===== src/rtl/de_uop_queue.sv =====
// de_uop_queue
//   Decode-to-AG micro-op queue. It buffers up to DEPTH decoded bundles so
//   that decode keeps running while AG is stalled. Issue is held while the
//   head uop has a register dependency. When SERIALIZE_JMP is set, enqueue
//   is blocked behind a jump uop until jmp_resolve. A flush empties the queue.
//
// Ports
//   clk, rst_n          clock, asynchronous active-low reset
//   de_v/de_uop/de_jmp  decode bundle in; de_ready is the accept handshake
//   reg_dep             head uop has an unresolved register dependency
//   mem_dep/mr_stall/mw_stall  AG stall sources (combined into ld_ag)
//   flush               synchronous redirect flush
//   jmp_resolve         outstanding jump resolved (one-cycle pulse)
//   ag_vin/ag_uop/ag_jmp  head entry toward AG (zeroed when empty)
//   ld_ag               AG latch load enable
//   count/full/empty    occupancy status
module de_uop_queue #(
   parameter int unsigned DEPTH         = 4,
   parameter int unsigned UOP_W         = 256,
   parameter int unsigned SERIALIZE_JMP = 1
) (
   input  logic                       clk,
   input  logic                       rst_n,
   input  logic                       de_v,
   input  logic [UOP_W-1:0]           de_uop,
   input  logic [2:0]                 de_jmp,
   output logic                       de_ready,
   input  logic                       reg_dep,
   input  logic                       mem_dep,
   input  logic                       mr_stall,
   input  logic                       mw_stall,
   input  logic                       flush,
   input  logic                       jmp_resolve,
   output logic                       ag_vin,
   output logic [UOP_W-1:0]           ag_uop,
   output logic [2:0]                 ag_jmp,
   output logic                       ld_ag,
   output logic [$clog2(DEPTH+1)-1:0] count,
   output logic                       full,
   output logic                       empty
);

   localparam int unsigned PTR_W = $clog2(DEPTH);
   localparam int unsigned CNT_W = $clog2(DEPTH+1);

   typedef enum logic {RUN, WAIT_JMP} state_e;

   state_e                  state_q, state_d;
   logic [PTR_W-1:0]        rd_ptr_q, rd_ptr_d;
   logic [PTR_W-1:0]        wr_ptr_q, wr_ptr_d;
   logic [CNT_W-1:0]        count_q, count_d;
   logic [UOP_W-1:0]        uop_mem_q [DEPTH];
   logic [2:0]              jmp_mem_q [DEPTH];

   logic stall;
   logic push;
   logic pop;

   assign stall    = mem_dep | mr_stall | mw_stall;
   assign ld_ag    = !stall;

   assign full     = (count_q == CNT_W'(DEPTH));
   assign empty    = (count_q == '0);
   assign count    = count_q;

   assign ag_vin   = !empty && !reg_dep && !flush;
   assign ag_uop   = empty ? '0 : uop_mem_q[rd_ptr_q];
   assign ag_jmp   = empty ? '0 : jmp_mem_q[rd_ptr_q];

   // No full pass-through: a full queue refuses even when it pops this cycle.
   assign de_ready = !full && (state_q == RUN) && !flush;

   assign push     = de_v && de_ready;
   assign pop      = ag_vin && ld_ag;

   always_comb begin
      rd_ptr_d = rd_ptr_q;
      wr_ptr_d = wr_ptr_q;
      count_d  = count_q;
      state_d  = state_q;
      if (flush) begin
         rd_ptr_d = '0;
         wr_ptr_d = '0;
         count_d  = '0;
         state_d  = RUN;
      end else begin
         if (push) wr_ptr_d = wr_ptr_q + PTR_W'(1);
         if (pop)  rd_ptr_d = rd_ptr_q + PTR_W'(1);
         if (push && !pop)      count_d = count_q + CNT_W'(1);
         else if (pop && !push) count_d = count_q - CNT_W'(1);
         if (SERIALIZE_JMP != 0) begin
            // A jump push takes priority over a coincident resolve.
            if (push && (de_jmp != 3'd0))
               state_d = WAIT_JMP;
            else if ((state_q == WAIT_JMP) && jmp_resolve)
               state_d = RUN;
         end
      end
   end

   always_ff @(posedge clk or negedge rst_n) begin
      if (!rst_n) begin
         rd_ptr_q <= '0;
         wr_ptr_q <= '0;
         count_q  <= '0;
         state_q  <= RUN;
      end else begin
         rd_ptr_q <= rd_ptr_d;
         wr_ptr_q <= wr_ptr_d;
         count_q  <= count_d;
         state_q  <= state_d;
      end
   end

   // Storage is not reset; outputs are masked while the queue is empty.
   always_ff @(posedge clk) begin
      if (push) begin
         uop_mem_q[wr_ptr_q] <= de_uop;
         jmp_mem_q[wr_ptr_q] <= de_jmp;
      end
   end

endmodule


===== config.mk =====
export PLATFORM = asap7
export DESIGN_NAME = de_uop_queue
export DESIGN_NICKNAME = d
export VERILOG_FILES = /design/src/rtl/de_uop_queue.sv
export SDC_FILE = /design/constraint.sdc
export NUM_CORES = 1
export LEC_CHECK = 0
export ABC_AREA = 1
export BUFFER_PORTS_ARGS = -buffer_cell BUFx2_ASAP7_75t_R
export CAP_MARGIN = 20
export CORE_MARGIN = 1
export CORE_UTILIZATION = 51
export CORNER = TC
export DETAILED_ROUTE_END_ITERATION = 8
export PLACE_DENSITY = 0.72
export SLEW_MARGIN = 25
export SYNTH_ARGS = -nofsm -noshare
export SYNTH_HDL_FRONTEND = slang
export SYNTH_SLANG_ARGS = --single-unit
export TNS_END_PERCENT = 5

===== constraint.sdc =====
# times in ps, capacitances in fF
create_clock -name clk -period 490 [get_ports clk]
set_input_delay 73.5 -clock clk [delete_from_list [all_inputs] [get_ports clk]]
set_output_delay 73.5 -clock clk [all_outputs]
set_load 5 [all_outputs]

===== asap7_excerpts/config.mk =====
# Some lines of asap7/config.mk
# The design's config.mk overrides what is set with ?=.
export DONT_USE_CELLS          = *x1p*_ASAP7* *xp*_ASAP7*
export DONT_USE_CELLS          += SDF* ICG*
export IO_PLACER_H             ?= M4
export IO_PLACER_V             ?= M5
export MIN_ROUTING_LAYER       ?= M2
export MIN_CLK_ROUTING_LAYER   ?= M4
export MAX_ROUTING_LAYER       ?= M7

===== asap7_excerpts/tech.lef =====
# Some lines of asap7/lef/asap7_tech_1x_201209.lef
LAYER M1
  TYPE ROUTING ;
  DIRECTION VERTICAL ;
  PITCH 0.036 ;
  WIDTH 0.018 ;
END M1
LAYER M2
  TYPE ROUTING ;
  DIRECTION HORIZONTAL ;
  WIDTH 0.018 ;
  PITCH 0.045 0.036 ;
END M2
LAYER M3
  TYPE ROUTING ;
  DIRECTION VERTICAL ;
  PITCH 0.036 ;
  WIDTH 0.018 ;
END M3
LAYER M4
  TYPE ROUTING ;
  DIRECTION HORIZONTAL ;
  PITCH 0.048 ;
  WIDTH 0.024 ;
END M4
LAYER M5
  TYPE ROUTING ;
  DIRECTION VERTICAL ;
  PITCH 0.048 ;
  WIDTH 0.024 ;
END M5
LAYER M6
  TYPE ROUTING ;
  DIRECTION HORIZONTAL ;
  PITCH 0.064 ;
  WIDTH 0.032 ;
END M6
LAYER M7
  TYPE ROUTING ;
  DIRECTION VERTICAL ;
  PITCH 0.064 ;
  WIDTH 0.032 ;
  TYPE ROUTING ;
  DIRECTION VERTICAL ;
END M7
# Some lines of asap7/lef/asap7sc7p5t_28_R_1x_220121a.lef
SITE asap7sc7p5t
  CLASS CORE ;
  SIZE 0.054 BY 0.270 ;
END asap7sc7p5t

===== asap7_excerpts/setRC.tcl =====
# Some lines of asap7/setRC.tcl
# Resistance in kohm and capacitance in fF, per um of wire. Final timing uses extracted values instead.
set_layer_rc -layer M2 -resistance 4.62311E-02 -capacitance 1.84542E-01
set_layer_rc -layer M3 -resistance 3.63251E-02 -capacitance 1.53955E-01
set_layer_rc -layer M4 -resistance 2.03083E-02 -capacitance 1.89434E-01
set_layer_rc -layer M5 -resistance 1.93005E-02 -capacitance 1.71593E-01
set_layer_rc -layer M6 -resistance 1.18619E-02 -capacitance 1.76146E-01
set_layer_rc -layer M7 -resistance 1.25311E-02 -capacitance 1.47030E-01
set_wire_rc -signal -resistance 3.23151E-02 -capacitance 1.73323E-01
set_wire_rc -clock -resistance 5.13971E-02 -capacitance 1.44549E-01

===== asap7_excerpts/cells.lib =====
/* An excerpt, not the whole library; the values are those that the flow read. It holds, for a
   selection of cell families, the type with the most total area after synthesis (run 1). Some cells
   of the worst setup path after synthesis (run 1) are included. Some of that path's arcs have their
   delay table, with only the index points near the path's slews and loads. Of an arc's conditions,
   only those that set its delay on the path are kept. Units and nominal conditions, the same in
   each file, are given once. Everything else is left out. */
/* asap7/lib/NLDM/asap7sc7p5t_AO_RVT_TT_nldm_211120.lib.gz */
library (asap7sc7p5t_AO_RVT_TT_nldm_211120) {
  delay_model : table_lookup;
  capacitive_load_unit (1,ff);
  leakage_power_unit : "1pW";
  time_unit : "1ps";
  voltage_unit : "1V";
  nom_temperature : 25;
  nom_voltage : 0.7;
  operating_conditions (PVT_0P7V_25C) {
    process : 1;
    temperature : 25;
    voltage : 0.7;
  }
  cell (AO21x1_ASAP7_75t_R) {
    area : 0.08748;
    leakage_power () {
      value : 121.333;
    }
    pin (Y) {
      direction : output;
      function : "(A1 * A2) + (B)";
    }
    pin (A1) {
      direction : input;
      capacitance : 0.556025;
      rise_capacitance : 0.556025;
      fall_capacitance : 0.547479;
    }
    pin (A2) {
      direction : input;
      capacitance : 0.57002;
      rise_capacitance : 0.57002;
      fall_capacitance : 0.56961;
    }
    pin (B) {
      direction : input;
      capacitance : 0.570737;
      rise_capacitance : 0.56451;
      fall_capacitance : 0.570737;
    }
  }
}
/* asap7/lib/NLDM/asap7sc7p5t_INVBUF_RVT_TT_nldm_220122.lib.gz */
library (asap7sc7p5t_INVBUF_RVT_TT_nldm_211120) {
  lu_table_template (delay_template_7x7_x1) {
    variable_1 : input_net_transition;
    variable_2 : total_output_net_capacitance;
  }
  cell (INVx1_ASAP7_75t_R) {
    area : 0.04374;
    pin (Y) {
      direction : output;
      function : "!A";
      timing () {
        related_pin : "A";
        timing_sense : negative_unate;
        timing_type : combinational;
        cell_fall (delay_template_7x7_x1) {
          index_1 ("10, 20, 40, 80");
          index_2 ("0.72, 1.44, 2.88, 5.76, 11.52");
          values ( \
            "7.71302, 10.1596, 14.8368, 24.1492, 42.761", \
            "10.1061, 13.3743, 18.4017, 27.697, 46.399", \
            "13.269, 17.8226, 24.5832, 35.049, 53.655", \
            "17.3575, 23.7179, 33.1966, 47.1425, 68.0362" \
          );
        }
      }
    }
    pin (A) {
      direction : input;
      capacitance : 0.619928;
      rise_capacitance : 0.619928;
      fall_capacitance : 0.619647;
    }
  }
}
/* asap7/lib/NLDM/asap7sc7p5t_OA_RVT_TT_nldm_211120.lib.gz */
library (asap7sc7p5t_OA_RVT_TT_nldm_211120) {
  lu_table_template (delay_template_7x7_x1) {
    variable_1 : input_net_transition;
    variable_2 : total_output_net_capacitance;
  }
  cell (OA21x2_ASAP7_75t_R) {
    area : 0.10206;
    leakage_power () {
      value : 177.822;
    }
    pin (Y) {
      direction : output;
      function : "(A1 * B) + (A2 * B)";
    }
    pin (A1) {
      direction : input;
      capacitance : 0.554684;
      rise_capacitance : 0.547145;
      fall_capacitance : 0.554684;
    }
    pin (A2) {
      direction : input;
      capacitance : 0.584891;
      rise_capacitance : 0.583924;
      fall_capacitance : 0.584891;
    }
    pin (B) {
      direction : input;
      capacitance : 0.572654;
      rise_capacitance : 0.572654;
      fall_capacitance : 0.565111;
    }
  }
  cell (OAI21x1_ASAP7_75t_R) {
    area : 0.11664;
    pin (Y) {
      direction : output;
      function : "(!A1 * !A2) + (!B)";
      timing () {
        related_pin : "A1";
        timing_sense : negative_unate;
        timing_type : combinational;
        cell_fall (delay_template_7x7_x1) {
          index_1 ("40, 80");
          index_2 ("1.44, 2.88");
          values ( \
            "16.0822, 21.3603", \
            "20.3794, 27.0943" \
          );
        }
      }
    }
    pin (A1) {
      direction : input;
      capacitance : 1.1124;
      rise_capacitance : 1.1124;
      fall_capacitance : 1.09705;
    }
    pin (A2) {
      direction : input;
      capacitance : 0.952497;
      rise_capacitance : 0.952497;
      fall_capacitance : 0.952422;
    }
    pin (B) {
      direction : input;
      capacitance : 1.25069;
      rise_capacitance : 1.24855;
      fall_capacitance : 1.25069;
    }
  }
}
/* asap7/lib/NLDM/asap7sc7p5t_SEQ_RVT_TT_nldm_220123.lib */
library (asap7sc7p5t_SEQ_RVT_TT_nldm_220123) {
  cell (DFFHQNx1_ASAP7_75t_R) {
    area : 0.2916;
    leakage_power () {
      value : 229.737;
    }
    pin (QN) {
      direction : output;
      function : "IQN";
    }
    pin (CLK) {
      direction : input;
      capacitance : 0.474736;
      rise_capacitance : 0.474467;
      fall_capacitance : 0.474736;
    }
    pin (D) {
      direction : input;
      capacitance : 0.558822;
      rise_capacitance : 0.558822;
      fall_capacitance : 0.555706;
    }
    ff (IQN,IQNN) {
      clocked_on : "CLK";
      next_state : "!D";
    }
  }
}
/* asap7/lib/NLDM/asap7sc7p5t_SIMPLE_RVT_TT_nldm_211120.lib.gz */
library (asap7sc7p5t_SIMPLE_RVT_TT_nldm_211120) {
  lu_table_template (delay_template_7x7_x1) {
    variable_1 : input_net_transition;
    variable_2 : total_output_net_capacitance;
  }
  cell (FAx1_ASAP7_75t_R) {
    area : 0.20412;
    pin (CON) {
      direction : output;
      function : "(!A * !B) + (!A * !CI) + (!B * !CI)";
      timing () {
        related_pin : "CI";
        timing_sense : negative_unate;
        timing_type : combinational;
        when : "(A * !B)";
        cell_fall (delay_template_7x7_x1) {
          index_1 ("40, 80");
          index_2 ("0.72, 1.44, 2.88");
          values ( \
            "24.4416, 29.6789, 38.1638", \
            "31.9266, 38.7484, 50.0536" \
          );
        }
      }
    }
    pin (SN) {
      direction : output;
      function : "(A * B * !CI) + (A * !B * CI) + (!A * B * CI) + (!A * !B * !CI)";
    }
    pin (A) {
      direction : input;
      capacitance : 1.82696;
      rise_capacitance : 1.82329;
      fall_capacitance : 1.82696;
    }
    pin (B) {
      direction : input;
      capacitance : 1.99671;
      rise_capacitance : 1.99586;
      fall_capacitance : 1.99671;
    }
    pin (CI) {
      direction : input;
      capacitance : 1.49446;
      rise_capacitance : 1.4923;
      fall_capacitance : 1.49446;
    }
  }
  cell (NAND2x1_ASAP7_75t_R) {
    area : 0.08748;
    leakage_power () {
      value : 91.2355;
    }
    pin (Y) {
      direction : output;
      function : "(!A) + (!B)";
      timing () {
        related_pin : "B";
        timing_sense : negative_unate;
        timing_type : combinational;
        cell_rise (delay_template_7x7_x1) {
          index_1 ("20, 40");
          index_2 ("2.88, 5.76");
          values ( \
            "22.6515, 34.1504", \
            "29.8862, 41.8162" \
          );
        }
      }
    }
    pin (A) {
      direction : input;
      capacitance : 0.990183;
      rise_capacitance : 0.990183;
      fall_capacitance : 0.953971;
    }
    pin (B) {
      direction : input;
      capacitance : 0.990331;
      rise_capacitance : 0.988843;
      fall_capacitance : 0.990331;
    }
  }
}

* After elaboration in Yosys (flattened, before gate mapping)
Memory sizes are Yosys's and may differ from the RTL's.
Index checks and enable logic that the tools add are counted.
** Storage, ports and cells
- Bits in writable memories :: 1036
- Bits of input ports :: 268
- ROM bits :: 0
- Output and inout bits :: 267
- Memories :: 2
- Bits in latches :: 0
- Bits in registers :: 8
- Logic and storage cells :: 51
** Memories
- uop_mem_q :: depth 4, width 256, rd ports 1, clocked after memory_dff 0, write ports 1, line 52 : logic [UOP_W-1:0] uop_mem_q [DEPTH];
- jmp_mem_q :: depth 4, width 3, rd ports 1, clocked after memory_dff 0, write ports 1, line 53 : logic [2:0] jmp_mem_q [DEPTH];
** Operators by class
- Order comparisons :: 0
- $add $sub $neg :: 4
- Shifts and indexed selects :: 0
- $mul :: 0
- Bitwise logic cells :: 3
- Reduce and logical (&&, ||, !) cells :: 23
- Mux-type cells :: 14
- Equal/unequal tests :: 1
- Div/mod/pow operators :: 0
** Operators with widths (number)
- 2-to-1 mux 256 bit :: 1
- 2-to-1 mux 3 bit :: 4
- logical AND 1 bit :: 10
- nonzero test 3 bit :: 3
- 2-to-1 mux 2 bit :: 4
- logical NOT 1 bit :: 7
- 2-to-1 mux 1 bit :: 5
- adder 2 x 1 -> 2 bit (second input constant) :: 2
- nonzero test 2 bit :: 2
- adder 3 x 1 -> 3 bit (second input constant) :: 1
- equality test 3 bit (second input constant) :: 1
- logical NOT 3 bit :: 1
- subtractor 3 x 1 -> 3 bit (second input constant) :: 1
- OR 1 bit :: 2
- inverter 1 bit :: 1

* Depth between registers and ports, before layout
Gate-level depths: netlist (run 1).
- Word-level depth :: 10
- Gate-level depth with buffers :: 12
- Depth with buffers taken out :: 11

* Worst setup path after synthesis (run 1)
No wires, ideal clock.
- Path type :: flip-flop to flip-flop
- From :: reg count_q[2], in the netlist count[2]
- To :: reg count_q[2], in the netlist count[2]
- Buffers on the path :: 0
- Arrival :: 343.3 ps
- Stages on the path, launching flop included :: 12
- Setup time :: 22.2 ps
- Period minus slack after synthesis :: 365.5 ps
- Slack :: 124.5 ps
- Required time :: 467.8 ps
- Cell sequence :: DFFASRHQNx1 -> INVx2 -> OAI21x1 -> NOR2x1 -> INVx1 -> NAND2x1 -> FAx1 -> XOR2x2 -> INVx1 -> NOR3x1 -> NOR2x1 -> NAND2x1
** Between the ends
- Word-level cells in the longest chain between the ends :: 9
- Elaborated cells between the ends (all ways) :: 20
- Classes of those cells :: 2 x add/sub; 1 x eq/ne; 3 x mux; 14 x reduce/logical
** RTL lines
- from (decl) :: line 51 : logic [CNT_W-1:0] count_q, count_d;
- from (signal assigned) :: line 110 : count_q <= count_d;
- parallel branches: the longest is 9 deep, another holds subtractor 3 x 1 -> 3 bit
Several ways; the timed one is not identified. The select of a mux whose other input is x is not followed.
A chain may end at the register's enable or synchronous reset.

* Final worst setup path (run 1)
- From :: reg rd_ptr_q[0]
- To :: out ag_uop[64]
** Between the ends
- Word-level cells in the longest chain between the ends :: 2
** RTL lines
- from (decl) :: line 49 : logic [PTR_W-1:0] rd_ptr_q, rd_ptr_d;
- from (signal assigned) :: line 108 : rd_ptr_q <= rd_ptr_d;
- memory (4 x 256 bit)
- 2-to-1 mux 256 bit :: line 67 : assign ag_uop = empty ? '0 : uop_mem_q[rd_ptr_q];
- to (decl) :: line 35 : output logic [UOP_W-1:0] ag_uop,
Every way passes these cells.

* Cells and area after synthesis (run 1), for the excerpt's cell types
** Cells by type
- DFFHQNx1 :: number 1036, area of all instances 302.098 µm²
- OA21x2 :: number 1037, area of all instances 105.836 µm²
- NAND2x1 :: number 1042, area of all instances 91.154 µm²
- AO21x1 :: number 1039, area of all instances 90.892 µm²
- INVx1 :: number 16, area of all instances 0.700 µm²
- OAI21x1 :: number 5, area of all instances 0.583 µm²
- FAx1 :: number 1, area of all instances 0.204 µm²
- other types (18) :: number 732, area of all instances 73.192 µm²
- all cells :: number 4908, area of all instances 664.658 µm²

* Worst setup path after synthesis (run 1), arc by arc
No wires, ideal clock.
** Start of the path
- Path type :: flip-flop to flip-flop
- Clock arrival at the launching flip-flop :: 0.0 ps
** Arc by arc
- DFFASRHQNx1 :: arc CLK->QN, edge in and out rise->fall, input slew 0.0 ps, fanout 3, load 3.21 fF, cell delay 67.0 ps
- INVx2 :: arc A->Y, edge in and out fall->rise, input slew 40.3 ps, fanout 5, load 9.63 fF, cell delay 35.8 ps
- OAI21x1 :: arc A1->Y, edge in and out rise->fall, input slew 48.4 ps, fanout 2, load 1.63 fF, cell delay 17.7 ps
- NOR2x1 :: arc B->Y, edge in and out fall->rise, input slew 20.3 ps, fanout 5, load 5.05 fF, cell delay 30.2 ps
- INVx1 :: arc A->Y, edge in and out rise->fall, input slew 48.1 ps, fanout 3, load 3.32 fF, cell delay 28.0 ps
- NAND2x1 :: arc B->Y, edge in and out fall->rise, input slew 32.3 ps, fanout 4, load 5.12 fF, cell delay 36.2 ps
- FAx1 :: arc CI->CON, edge in and out rise->fall, input slew 57.6 ps, fanout 1, load 0.96 fF, cell delay 29.7 ps
- XOR2x2 :: arc B->Y, edge in and out fall->rise, input slew 39.3 ps, fanout 2, load 1.80 fF, cell delay 44.4 ps
- INVx1 :: arc A->Y, edge in and out rise->fall, input slew 14.8 ps, fanout 1, load 1.24 fF, cell delay 10.9 ps
- NOR3x1 :: arc C->Y, edge in and out fall->rise, input slew 12.1 ps, fanout 1, load 0.96 fF, cell delay 15.0 ps
- NOR2x1 :: arc A->Y, edge in and out rise->fall, input slew 22.2 ps, fanout 1, load 0.95 fF, cell delay 15.1 ps
- NAND2x1 :: arc A->Y, edge in and out fall->rise, input slew 15.0 ps, fanout 1, load 0.56 fF, cell delay 13.2 ps
** At the end point
- Arrival :: 343.3 ps
- Required time :: 467.8 ps
- Slack :: 124.5 ps

==> results.py, run 1 <==
metrics = {
    "floorplanning": {
        "die-area_um2": 1450,
        "ios": 535,
        "die_ht_um": 38.1,
        "start_util_pct": 51.3,
        "floorplan.rows": 133,
        "die_w_um": 38.1,
        "core_area_um2": 1300,
    },
    "clock_network": {
        "clk_transition_reported_paths_ps": 22,
        "clock-root-buffer": "BUFx8_ASAP7_75t_R",
        "htreeDepth": 2,
        "clock_sink_count": 1044,
        "clk_buf_depth": 3,
        "cts-buffers-inserted": 55,
        "clock_tree_from_tritoncts": "done",
        "latest_clock_arrival_within_the_worst_skew_pair_ps": 108,
    },
    "global_route": {
        "groute.usage.overall_pct": 11.9,
        "grt_remaining_overflow": 0,
        "grt_start_max_net_pins": 81,
        "grt_pass1_vias": 42000,
        "first_pass_grt_wire_length_um": 22800,
    },
    "sta": {
        "hold_ws_ps": 8.81,
        "maxClockFrequency_mhz": 2060,
        "final-setup-viol-count": 0,
        "grt_setup_unrepaired": "true",
        "post-route-period-util_pct": 99.2,
        "hold_viol": 0,
        "drv_slew": 0,
        "timing_worst_slew_pin_value_ps": 285,
        "finalWorstPathRequiredPeriod_ps": 486,
        "relSlewSlack_pct": 10.9,
        "final.setup_skew_ps": 11.1,
    },
    "layout": {
        "ff_latch_area_um2": 305,
        "stdcell_area_um2": 753,
        "design.final.nets": 5909,
        "area_delta_synth_final_pct": 13.3,
        "drive_above_1_share_pct": 39.5,
        "multi_input_comb_area_um2": 323,
        "mostFrequentLayoutCells": "NAND2x1_ASAP7_75t_R, AO21x1_ASAP7_75t_R, OA21x2_ASAP7_75t_R, DFFHQNx1_ASAP7_75t_R, BUFx2_ASAP7_75t_R",
        "layout.filler_cells": 6496,
        "most_common_cell_after_layout_fill_and_taps_aside": "NAND2x1_ASAP7_75t_R",
        "n_antenna_cell": 0,
    },
    "run": {
        "cap_viol_max_count": 0,
    },
    "synthesis": {
        "syn-instance-count": 4908,
        "syn-mean-instance-area_um2": 0.135,
        "ys_seq_elements": 1044,
        "library_cells_used_by_synthesis": 25,
        "synth.yosys.warnings": 1,
        "syn-cell-area_um2": 665,
        "sequential_cell_area_fraction_in_the_yosys_report_pct": 45.9,
    },
    "outcome": {
        "run_status": "finished, final reports clean",
    },
    "worst_setup_path": {
        "critical_path.endpoint_type": "output pin",
        "cp_data_arrival_time_ps": 412,
        "setup.worst_path.class": "reg2out",
        "critical_path.max_fanout": 49,
        "worstSetupStartpointType": "flip-flop",
        "worstPathRequired_ps": 417,
    },
    "power": {
        "vdd.ir_drop.worst_v": 0.00534,
        "power_per_cell_area_nw_per_um2": 14000,
        "leakage_nw": 713,
    },
    "drt": {
        "detail_route_antenna_nets": 0,
        "detail_route.wirelength_um": 15200,
        "route.detailed.drc": 0,
        "vias_per_cell": 7.90,
        "route.vias.total": 47500,
        "detailedRoute.firstPassIterationCount": 4,
        "routed_wire_length_per_instance_um": 2.53,
        "initialDrtViolationCount": 756,
    },
    "placed_design": {
        "dp_hpwl_um": 9260,
        "port_buffers": 534,
        "globalplace.congestion": 0.558,
        "postPlaceCellArea_um2": 691,
    },
    "worst_hold_path": {
        "hold_class": "in2reg",
    },
}
[synthesized netlist by cell type, drive strengths merged]
library cell	instances	share of area [%]
AND2	1	0.013
AND3	3	0.039
AO21	1039	14
AO32	1	0.018
AOI21	261	4.6
BUF	430	5.4
DFFASRHQN	8	0.46
DFFHQN	1036	45
FA	1	0.031
INV	17	0.11
NAND2	1046	14
NAND3	5	0.12
NOR2	12	0.18
NOR3	2	0.048
OA21	1037	16
OAI21	5	0.088
OR3	2	0.026
TIEHI	1	0.0066
XOR2	1	0.024
[cells by family after synthesis]
kind of cell / after synthesis / synth area share (%)
xor+xnor: 1 / 0.0241
other cells: 1 / 0.00658
flops: 1044 / 45.9
buf+inv: 447 / 5.52
compound gates: 2343 / 34.3
fa+ha+maj: 1 / 0.0307
simple gates: 1071 / 14.2
[flip-flops by register name, indices dropped and copies added, names as in the netlist]
register / count
state_q: 1
uop_mem_q: 1024
count: 3
rd_ptr_q: 2
jmp_mem_q: 12
wr_ptr_q: 2
[worst paths after layout]
kind / endpoint / slack [ps] / cells past startpoint / start
min in group asynchronous: wr_ptr_q[0] / 25 / 5 / rst_n
hold / removal: uop_mem_q[0][186] / 9 / 3 / de_uop[186]
setup reg to reg: uop_mem_q[2][80] / 41 / 9 / count[0]
hold reg to reg: uop_mem_q[3][117] / 65 / 2 / uop_mem_q[3][117]
setup / recovery: ag_uop[64] / 4 / 7 / rd_ptr_q[0]
max in group asynchronous: rd_ptr_q[0] / 439 / 5 / rst_n
[power breakdown]
part | internal [mW] | switching, mW | leakage [nW] | total [mW]
registers | 4.10 | 0.590 | 231 | 4.69
logic | 2.07 | 1.95 | 447 | 4.03
clock network | 0.957 | 0.871 | 35.2 | 1.83
total | 7.13 | 3.41 | 713 | 10.5
[critical path, cell delays in order (launching register included)]
cell                     delay, ps
DFFASRHQNx1_ASAP7_75t_R         75
BUFx6f_ASAP7_75t_R              31
INVx2_ASAP7_75t_R               20
BUFx6f_ASAP7_75t_R              33
AO21x1_ASAP7_75t_R              42
AO21x1_ASAP7_75t_R              24
AOI21x1_ASAP7_75t_R             12
BUFx2_ASAP7_75t_R               32
[cell type report]
cell class	count	area share, %
multi-input cells	3416	42.9
tie cells	8	0.0465
clock inverters	9	0.0910
inverters	17	0.118
well taps	333	1.29
flip-flops and latches	1044	40.5
clock buffers	91	2.98
repair buffers	1096	12.1
repair inverters	2	0.0155
[through the flow]
step / power (mW) / setup TNS [ps] / util, % / worst slack, ps / cells
floorplan: 7.93 / 0 / - / 124 / 4915
global placement: 8.63 / 0 / 53.4 / 82.9 / 5459
detailed placement: 8.65 / 0 / 53.4 / 77.9 / 5459
CTS: 10.5 / -68.8 / 57.5 / -6.16 / 5962
global route: 10.8 / -929 / 58.2 / -14.8 / 6016
finish: 10.5 / 0 / 58.2 / 4.11 / 6016
[metal layers]
metal  wire (um)  share of wire, %  GRT usage (%)
M7             0                 0              0
M6             2             0.013              0
M5           424               2.8           2.11
M4          1670                11           3.19
M3          7090                47           23.1
M2          6010                40           29.7
[timing repair]
item | CTS | global route
resized for setup | 31 | 112
endpoints found under the setup margin | 232 | 233
cloned | 1 | 16
endpoints found under the hold margin | 1047 | 57
hold buffers | 397 | 29
setup buffers | 5 | 9
pin swaps | 1 | 5
(Power assumes the default switching activity.)
==> run 2: changes to the inputs <==
--- a/config.mk
+++ b/config.mk
@@ -11,6 +11,7 @@
 export CORE_MARGIN = 1
-export CORE_UTILIZATION = 51
+export CORE_UTILIZATION = 49
 export CORNER = TC
+export CTS_CLUSTER_DIAMETER = 15
 export DETAILED_ROUTE_END_ITERATION = 8
-export PLACE_DENSITY = 0.72
+export PLACE_DENSITY = 0.7
 export SLEW_MARGIN = 25
==> constraint.sdc (replaced) <==
# times in ps, capacitances in fF
create_clock -name clk -period 490 [get_ports clk]
set_input_delay 24.5 -clock clk [delete_from_list [all_inputs] [get_ports clk]]
set_output_delay 24.5 -clock clk [all_outputs]
set_load 5 [all_outputs]
==> run 2 against run 1 <==
  * Count of clock-buffer cells in the layout down 1
  * The flow now finishes with violations (negative setup slack)
  * Sequential power about the same
  * Worst hold slack worse by 0.72 ps
  * Critical path type unchanged
  * Critical path depth down 1
  * Power rose by 2.9%
  * Via count up 8.4%
  * Worst setup slack lost 13 ps
  * Clock power about the same
==> results.py, run 2 (synthesis gave the netlist of run 1 again) <==
metrics = {
    "floorplanning": {
        "die_w_um": 38.8,
        "floorplan.rows": 136,
        "start_util_pct": 49.2,
        "die-area_um2": 1510,
        "die_ht_um": 38.8,
        "core_area_um2": 1350,
        "ios": 535,
    },
    "power": {
        "report.power.total_mw": 10.8,
        "netSwitchingFraction_pct": 32.5,
        "p_sw_mw": 3.52,
        "cellInternalPower_mw": 7.33,
        "power.share.combinational_pct": 39.7,
        "sequentialPowerShare_pct": 43.3,
        "power_per_cell_area_nw_per_um2": 13300,
        "vdd.ir_drop.worst_v": 0.00671,
        "pwr-share-clk_pct": 17.0,
        "leakage_nw": 770,
    },
    "clock_network": {
        "cts-buffers-inserted": 56,
        "post-cts-setup-buffers": 0,
        "latest_clock_arrival_within_the_worst_skew_pair_ps": 108,
        "clk_buf_depth": 3,
        "clock-root-buffer": "BUFx8_ASAP7_75t_R",
        "clock_sink_count": 1044,
        "clock_tree_from_tritoncts": "done",
        "htreeDepth": 2,
        "clk_transition_reported_paths_ps": 18,
    },
    "worst_setup_path": {
        "setup.worst_path.class": "reg2out",
        "worst-r2r-setup-slack_ps": 50,
        "worstPathRequired_ps": 466,
        "critical_path.endpoint_type": "output pin",
        "worstSetupStartpointType": "flip-flop",
        "cp_data_arrival_time_ps": 474,
        "crit-reg2reg-launch": "count[0]",
        "worst_r2r_path_depth": 8,
        "critical_path.max_fanout": 91,
        "reg2reg_to": "uop_mem_q[0][104]",
    },
    "layout": {
        "largest-register": "uop_mem_q",
        "layout.filler_cells": 6625,
        "stdcell_area_um2": 817,
        "n_antenna_cell": 0,
        "mostFrequentLayoutCells": "BUFx2_ASAP7_75t_R, NAND2x1_ASAP7_75t_R, AO21x1_ASAP7_75t_R, OA21x2_ASAP7_75t_R, DFFHQNx1_ASAP7_75t_R",
        "most_common_cell_after_layout_fill_and_taps_aside": "BUFx2_ASAP7_75t_R",
        "design.final.nets": 6838,
        "area_delta_synth_final_pct": 22.9,
        "final_util_pct": 60.5,
        "drive_above_1_share_pct": 48.0,
        "largest_register_ff_count": 1024,
    },
    "drt": {
        "route.vias.total": 51500,
        "route.detailed.drc": 0,
        "detailedRoute.firstPassIterationCount": 4,
        "detail_route.wirelength_um": 15900,
        "initialDrtViolationCount": 842,
        "vias_per_cell": 7.41,
        "detail_route_antenna_nets": 0,
        "routed_wire_length_per_instance_um": 2.28,
    },
    "global_route": {
        "grt_start_max_net_pins": 136,
        "groute.usage.overall_pct": 12.2,
        "grt_remaining_overflow": 0,
        "grt_pass1_vias": 46300,
        "first_pass_grt_wire_length_um": 24500,
    },
    "sta": {
        "post-route-period-util_pct": 102,
        "final-setup-viol-count": 24,
        "maxClockFrequency_mhz": 2010,
        "finalWorstPathRequiredPeriod_ps": 498,
        "relSlewSlack_pct": 34.0,
        "drv_slew": 0,
        "grt_setup_unrepaired": "true",
        "worst_slack_ps": -8.40,
        "hold_viol": 0,
        "timing_worst_slew_pin_value_ps": 211,
        "final.setup_skew_ps": 11.0,
    },
    "outcome": {
        "run_status": "complete, but fails checks",
        "violated_checks": "negative setup slack",
    },
    "placed_design": {
        "postPlaceCellArea_um2": 692,
        "port_buffers": 534,
        "globalplace.congestion": 0.567,
        "dpl_worst_slack_ps": 101,
        "dp_hpwl_um": 9400,
    },
    "run": {
        "cap_viol_max_count": 0,
    },
    "worst_hold_path": {
        "hold_class": "in2async",
    },
}
==> run 2: cell count changes in the layout (fill, tap and decap cells not counted), sizes merged <==
cell / before / now
CKINVDC: 0 / 1
BUF: 1187 / 2116
INV: 28 / 27
==> run 2: what timing repair did <==
| action | CTS | global route |
|---|---|---|
| gates resized for setup | 5 | 5 |
| hold buffers | 1115 | 264 |
| pin swaps | 0 | 0 |
| endpoints found under the setup margin | 31 | 137 |
| endpoints found under the hold margin | 1052 | 224 |
==> run 2: area by class of cell <==
type | count | area [um2] | area share, %
Tie cell | 8 | 0.350 | 0.0428
Sequential cell | 1044 | 305 | 37.3
Timing Repair Buffer | 2026 | 154 | 18.9
Multi-Input combinational cell | 3416 | 323 | 39.5
Clock inverter | 11 | 1.21 | 0.148
Tap cell | 341 | 9.94 | 1.22
Clock buffer | 90 | 22.5 | 2.76
Inverter | 17 | 0.875 | 0.107
==> run 2: through the flow <==
stage                     std cells  hold slack [ps]  TNS, ps
final                          6953             8.09    -94.6
after global routing           6953           -0.302     -406
after CTS                      6688            -64.4        0
after detailed placement       5472             26.1        0
after global placement         5472             26.0        0
after floorplan                4915             3.34        0
==> run 2: routing by layer <==
metal	wire length, um	track usage (%)	up-vias
M7	0	0	-
M6	0	0	0
M5	432	2.51	2
M4	1770	3.43	425
M3	7560	24.0	3072
M2	6090	29.5	28000
M1	-	-	20000
==> run 2: worst max-delay path: stages (launching register included) <==
cell                     delay (ps)
DFFASRHQNx1_ASAP7_75t_R          75
BUFx10_ASAP7_75t_R               47
BUFx6f_ASAP7_75t_R               63
AO21x1_ASAP7_75t_R               46
AO21x1_ASAP7_75t_R               25
AOI21x1_ASAP7_75t_R              16
BUFx2_ASAP7_75t_R                36
==> run 2: worst max-delay path by stage <==
stage / endpoint / startpoint / slack [ps]
3_3_place_gp: ag_uop[190] / rd_ptr_q[0] / 110
3_5_place_dp: uop_mem_q[0][80] / count[1] / 101
4_1_cts: ag_uop[207] / rd_ptr_q[1] / 3
6_report: ag_uop[172] / rd_ptr_q[0] / -8
5_1_grt: ag_uop[116] / rd_ptr_q[0] / -13
2_1_floorplan: count[2] / count[2] / 124
==> run 2: power by group through the flow <==
stage	logic (mW)	clock network [mW]	registers, mW
floorplan	3.21	0	4.72
global placement	3.87	0	4.78
detailed placement	3.89	0	4.78
CTS	4.22	1.86	4.69
global route	4.49	1.93	4.74
finish	4.31	1.85	4.69
==> run 3: changes to the inputs <==
Settings changed: ABC_AREA 1 to not set.
==> run 3 against run 2 <==
  * Utilization shrank 0.12 points
  * Design area up 4.3%
  * Sequential share of layout area fell by 1.5 points
  * The run still ends with negative setup slack unresolved
==> results.py, run 3 <==
metrics = {
    "outcome": {
        "run_status": "complete, but fails checks",
        "violated_checks": "negative setup slack",
    },
    "floorplanning": {
        "core_area_um2": 1410,
        "ios": 535,
        "die_ht_um": 39.6,
        "die_w_um": 39.6,
        "die-area_um2": 1570,
        "start_util_pct": 49.1,
        "floorplan.rows": 139,
    },
    "clock_network": {
        "clock_sink_count": 1044,
        "latest_clock_arrival_within_the_worst_skew_pair_ps": 110,
        "clk_transition_reported_paths_ps": 20,
        "clock_tree_from_tritoncts": "done",
        "cts-buffers-inserted": 57,
        "htreeDepth": 2,
        "clk_buf_depth": 3,
        "clock-root-buffer": "BUFx8_ASAP7_75t_R",
    },
    "layout": {
        "stdcell_area_um2": 852,
        "final_util_pct": 60.4,
        "fin_cells": 7601,
        "n_antenna_cell": 0,
        "largest-register": "uop_mem_q",
        "area_delta_synth_final_pct": 22.9,
        "drive_above_1_share_pct": 43.1,
        "most_common_cell_after_layout_fill_and_taps_aside": "BUFx2_ASAP7_75t_R",
        "largest_register_ff_count": 1024,
        "mostFrequentLayoutCells": "BUFx2_ASAP7_75t_R, NOR2x1_ASAP7_75t_R, DFFHQNx1_ASAP7_75t_R, AO21x1_ASAP7_75t_R, INVx1_ASAP7_75t_R",
        "design.final.nets": 7477,
    },
    "drt": {
        "vias_per_cell": 6.84,
        "initialDrtViolationCount": 1171,
        "routed_wire_length_per_instance_um": 2.08,
        "route.vias.total": 52000,
        "detail_route.wirelength_um": 15800,
        "detail_route_antenna_nets": 0,
        "detailedRoute.firstPassIterationCount": 6,
        "route.detailed.drc": 0,
    },
    "synthesis": {
        "yosys.area_share.xor_xnor_pct": 0.0463,
        "post_synthesis_share_of_cell_area_spent_on_full_adders_half_adders_and_majority_gates_pct": 0.0294,
        "synthDominantAreaCellType": "DFFHQNx1_ASAP7_75t_R",
        "library_cells_used_by_synthesis": 32,
        "share_of_synthesized_flip_flops_with_an_asynchronous_set_or_reset_pct": 0.766,
        "synth.yosys.warnings": 1,
        "area_fraction_in_compound_gates_after_synthesis_pct": 25.9,
        "synthTopCellsByArea": "DFFHQNx1_ASAP7_75t_R, NOR2x1_ASAP7_75t_R, AO21x1_ASAP7_75t_R",
        "syn-cell-area_um2": 693,
        "synth_flop_cell": "DFFHQNx1_ASAP7_75t_R",
        "synthSimpleGateAreaFrac_pct": 20.0,
        "sequential_cell_area_fraction_in_the_yosys_report_pct": 44.0,
        "ys_seq_elements": 1044,
        "syn-mean-instance-area_um2": 0.128,
        "syn-instance-count": 5421,
        "combinational_family_with_the_most_area_after_synthesis": "compound AO/OA/AOI/OAI gates",
        "cell_types_with_the_highest_counts_after_synthesis": "NOR2x1_ASAP7_75t_R, DFFHQNx1_ASAP7_75t_R, AO21x1_ASAP7_75t_R",
        "post-synth-top-count-cell": "NOR2x1_ASAP7_75t_R",
        "netlist.area_leader.share_pct": 43.6,
    },
    "global_route": {
        "first_pass_grt_wire_length_um": 23800,
        "grt_start_max_net_pins": 181,
        "grt_remaining_overflow": 0,
        "groute.usage.overall_pct": 11.3,
        "grt_pass1_vias": 46600,
    },
    "worst_setup_path": {
        "worstPathRequired_ps": 466,
        "setup.worst_path.class": "reg2out",
        "cp_data_arrival_time_ps": 481,
        "worstSetupStartpointType": "flip-flop",
        "critical_path.endpoint_type": "output pin",
        "critical_path.max_fanout": 55,
    },
    "sta": {
        "maxClockFrequency_mhz": 1980,
        "worst_slack_ps": -15.3,
        "finalWorstPathRequiredPeriod_ps": 505,
        "relSlewSlack_pct": 10.3,
        "post-route-period-util_pct": 103,
        "final.setup_skew_ps": 11.5,
        "hold_ws_ps": 6.98,
        "drv_slew": 0,
        "timing_worst_slew_pin_value_ps": 287,
        "hold_viol": 0,
        "final-setup-viol-count": 11,
        "finalSetupTns_ps": -104,
        "grt_setup_unrepaired": "true",
    },
    "power": {
        "pwr-share-clk_pct": 16.1,
        "p_sw_mw": 3.90,
        "vdd.ir_drop.worst_v": 0.00957,
        "report.power.total_mw": 12.0,
        "cellInternalPower_mw": 8.07,
        "netSwitchingFraction_pct": 32.6,
        "sequentialPowerShare_pct": 43.9,
        "leakage_nw": 764,
        "power.share.combinational_pct": 40.1,
        "power_per_cell_area_nw_per_um2": 14000,
    },
    "placed_design": {
        "globalplace.congestion": 0.542,
        "postPlaceCellArea_um2": 710,
        "port_buffers": 534,
        "dp_hpwl_um": 9100,
        "placedCellCount": 5971,
        "dpl_worst_slack_ps": 99.0,
    },
    "worst_hold_path": {
        "hold_class": "in2reg",
    },
    "run": {
        "cap_viol_max_count": 0,
    },
}
==> run 3: path summary, 6_finish.rpt <==
path	startpoint	end	slack [ps]	cells past startpoint
worst max-delay path	rd_ptr_q[0]	ag_uop[168]	-15	8
worst min-delay path	de_uop[168]	uop_mem_q[3][168]	7	6
worst max register to register	count[0]	uop_mem_q[1][19]	56	7
worst min register to register	uop_mem_q[1][53]	uop_mem_q[1][53]	71	2
max in group asynchronous	rst_n	wr_ptr_q[0]	442	8
min in group asynchronous	rst_n	count[1]	22	8
==> run 3: final cells by class <==
cell class	count	area (um2)
Sequential cell	1044	305
Multi-Input combinational cell	3405	319
Clock buffer	92	23.4
Timing Repair Buffer	2158	168
Tie cell	8	0.350
Clock inverter	12	2.16
Fill cell	6761	559
Tap cell	348	10.1
Inverter	534	23.5
==> run 3: power by group through the flow <==
| stage | registers [mW] | logic, mW | clock network, mW |
|---|---|---|---|
| after floorplan | 5.27 | 3.59 | 0 |
| after global placement | 5.33 | 4.20 | 0 |
| after detailed placement | 5.33 | 4.23 | 0 |
| after CTS | 5.25 | 4.63 | 1.94 |
| after global routing | 5.30 | 5.02 | 2.01 |
| final | 5.25 | 4.80 | 1.92 |
==> run 3: routing by layer <==
metal  GRT usage [%]  part of all wire (%)  routed length [um]
M7                 0                     0                   0
M6                 0                     0                   0
M2              26.2                    37                5900
M5              2.81                   3.3                 515
M4              2.79                   9.9                1570
M3              23.4                    50                7830
==> run 3: cells by family (layout without fill, tap and decap cells) <==
group           after synthesis  after routing
xor+xnor                      2              2
fa+ha+maj                     1              1
buf+inv                     971           2796
flops                      1044           1044
compound gates             1823           1823
other cells                   1              8
simple gates               1579           1579
==> run 3: what timing repair did <==
| item | 4_1_cts | 5_1_grt |
|---|---|---|
| setup buffers | 0 | 6 |
| setup endpoints to repair | 0 | 135 |
| resized for setup | 0 | 66 |
| hold endpoints to repair | 1052 | 261 |
| hold buffers | 1216 | 288 |
==> run 3: critical path, stage by stage, from the launching register on <==
cell and delay (ps):
DFFASRHQNx1_ASAP7_75t_R 70, BUFx6f_ASAP7_75t_R 29, BUFx3_ASAP7_75t_R 22, BUFx6f_ASAP7_75t_R 29, BUFx24_ASAP7_75t_R 52, NAND2x1_ASAP7_75t_R 33
OA211x2_ASAP7_75t_R 31, OA21x2_ASAP7_75t_R 22, BUFx2_ASAP7_75t_R 27
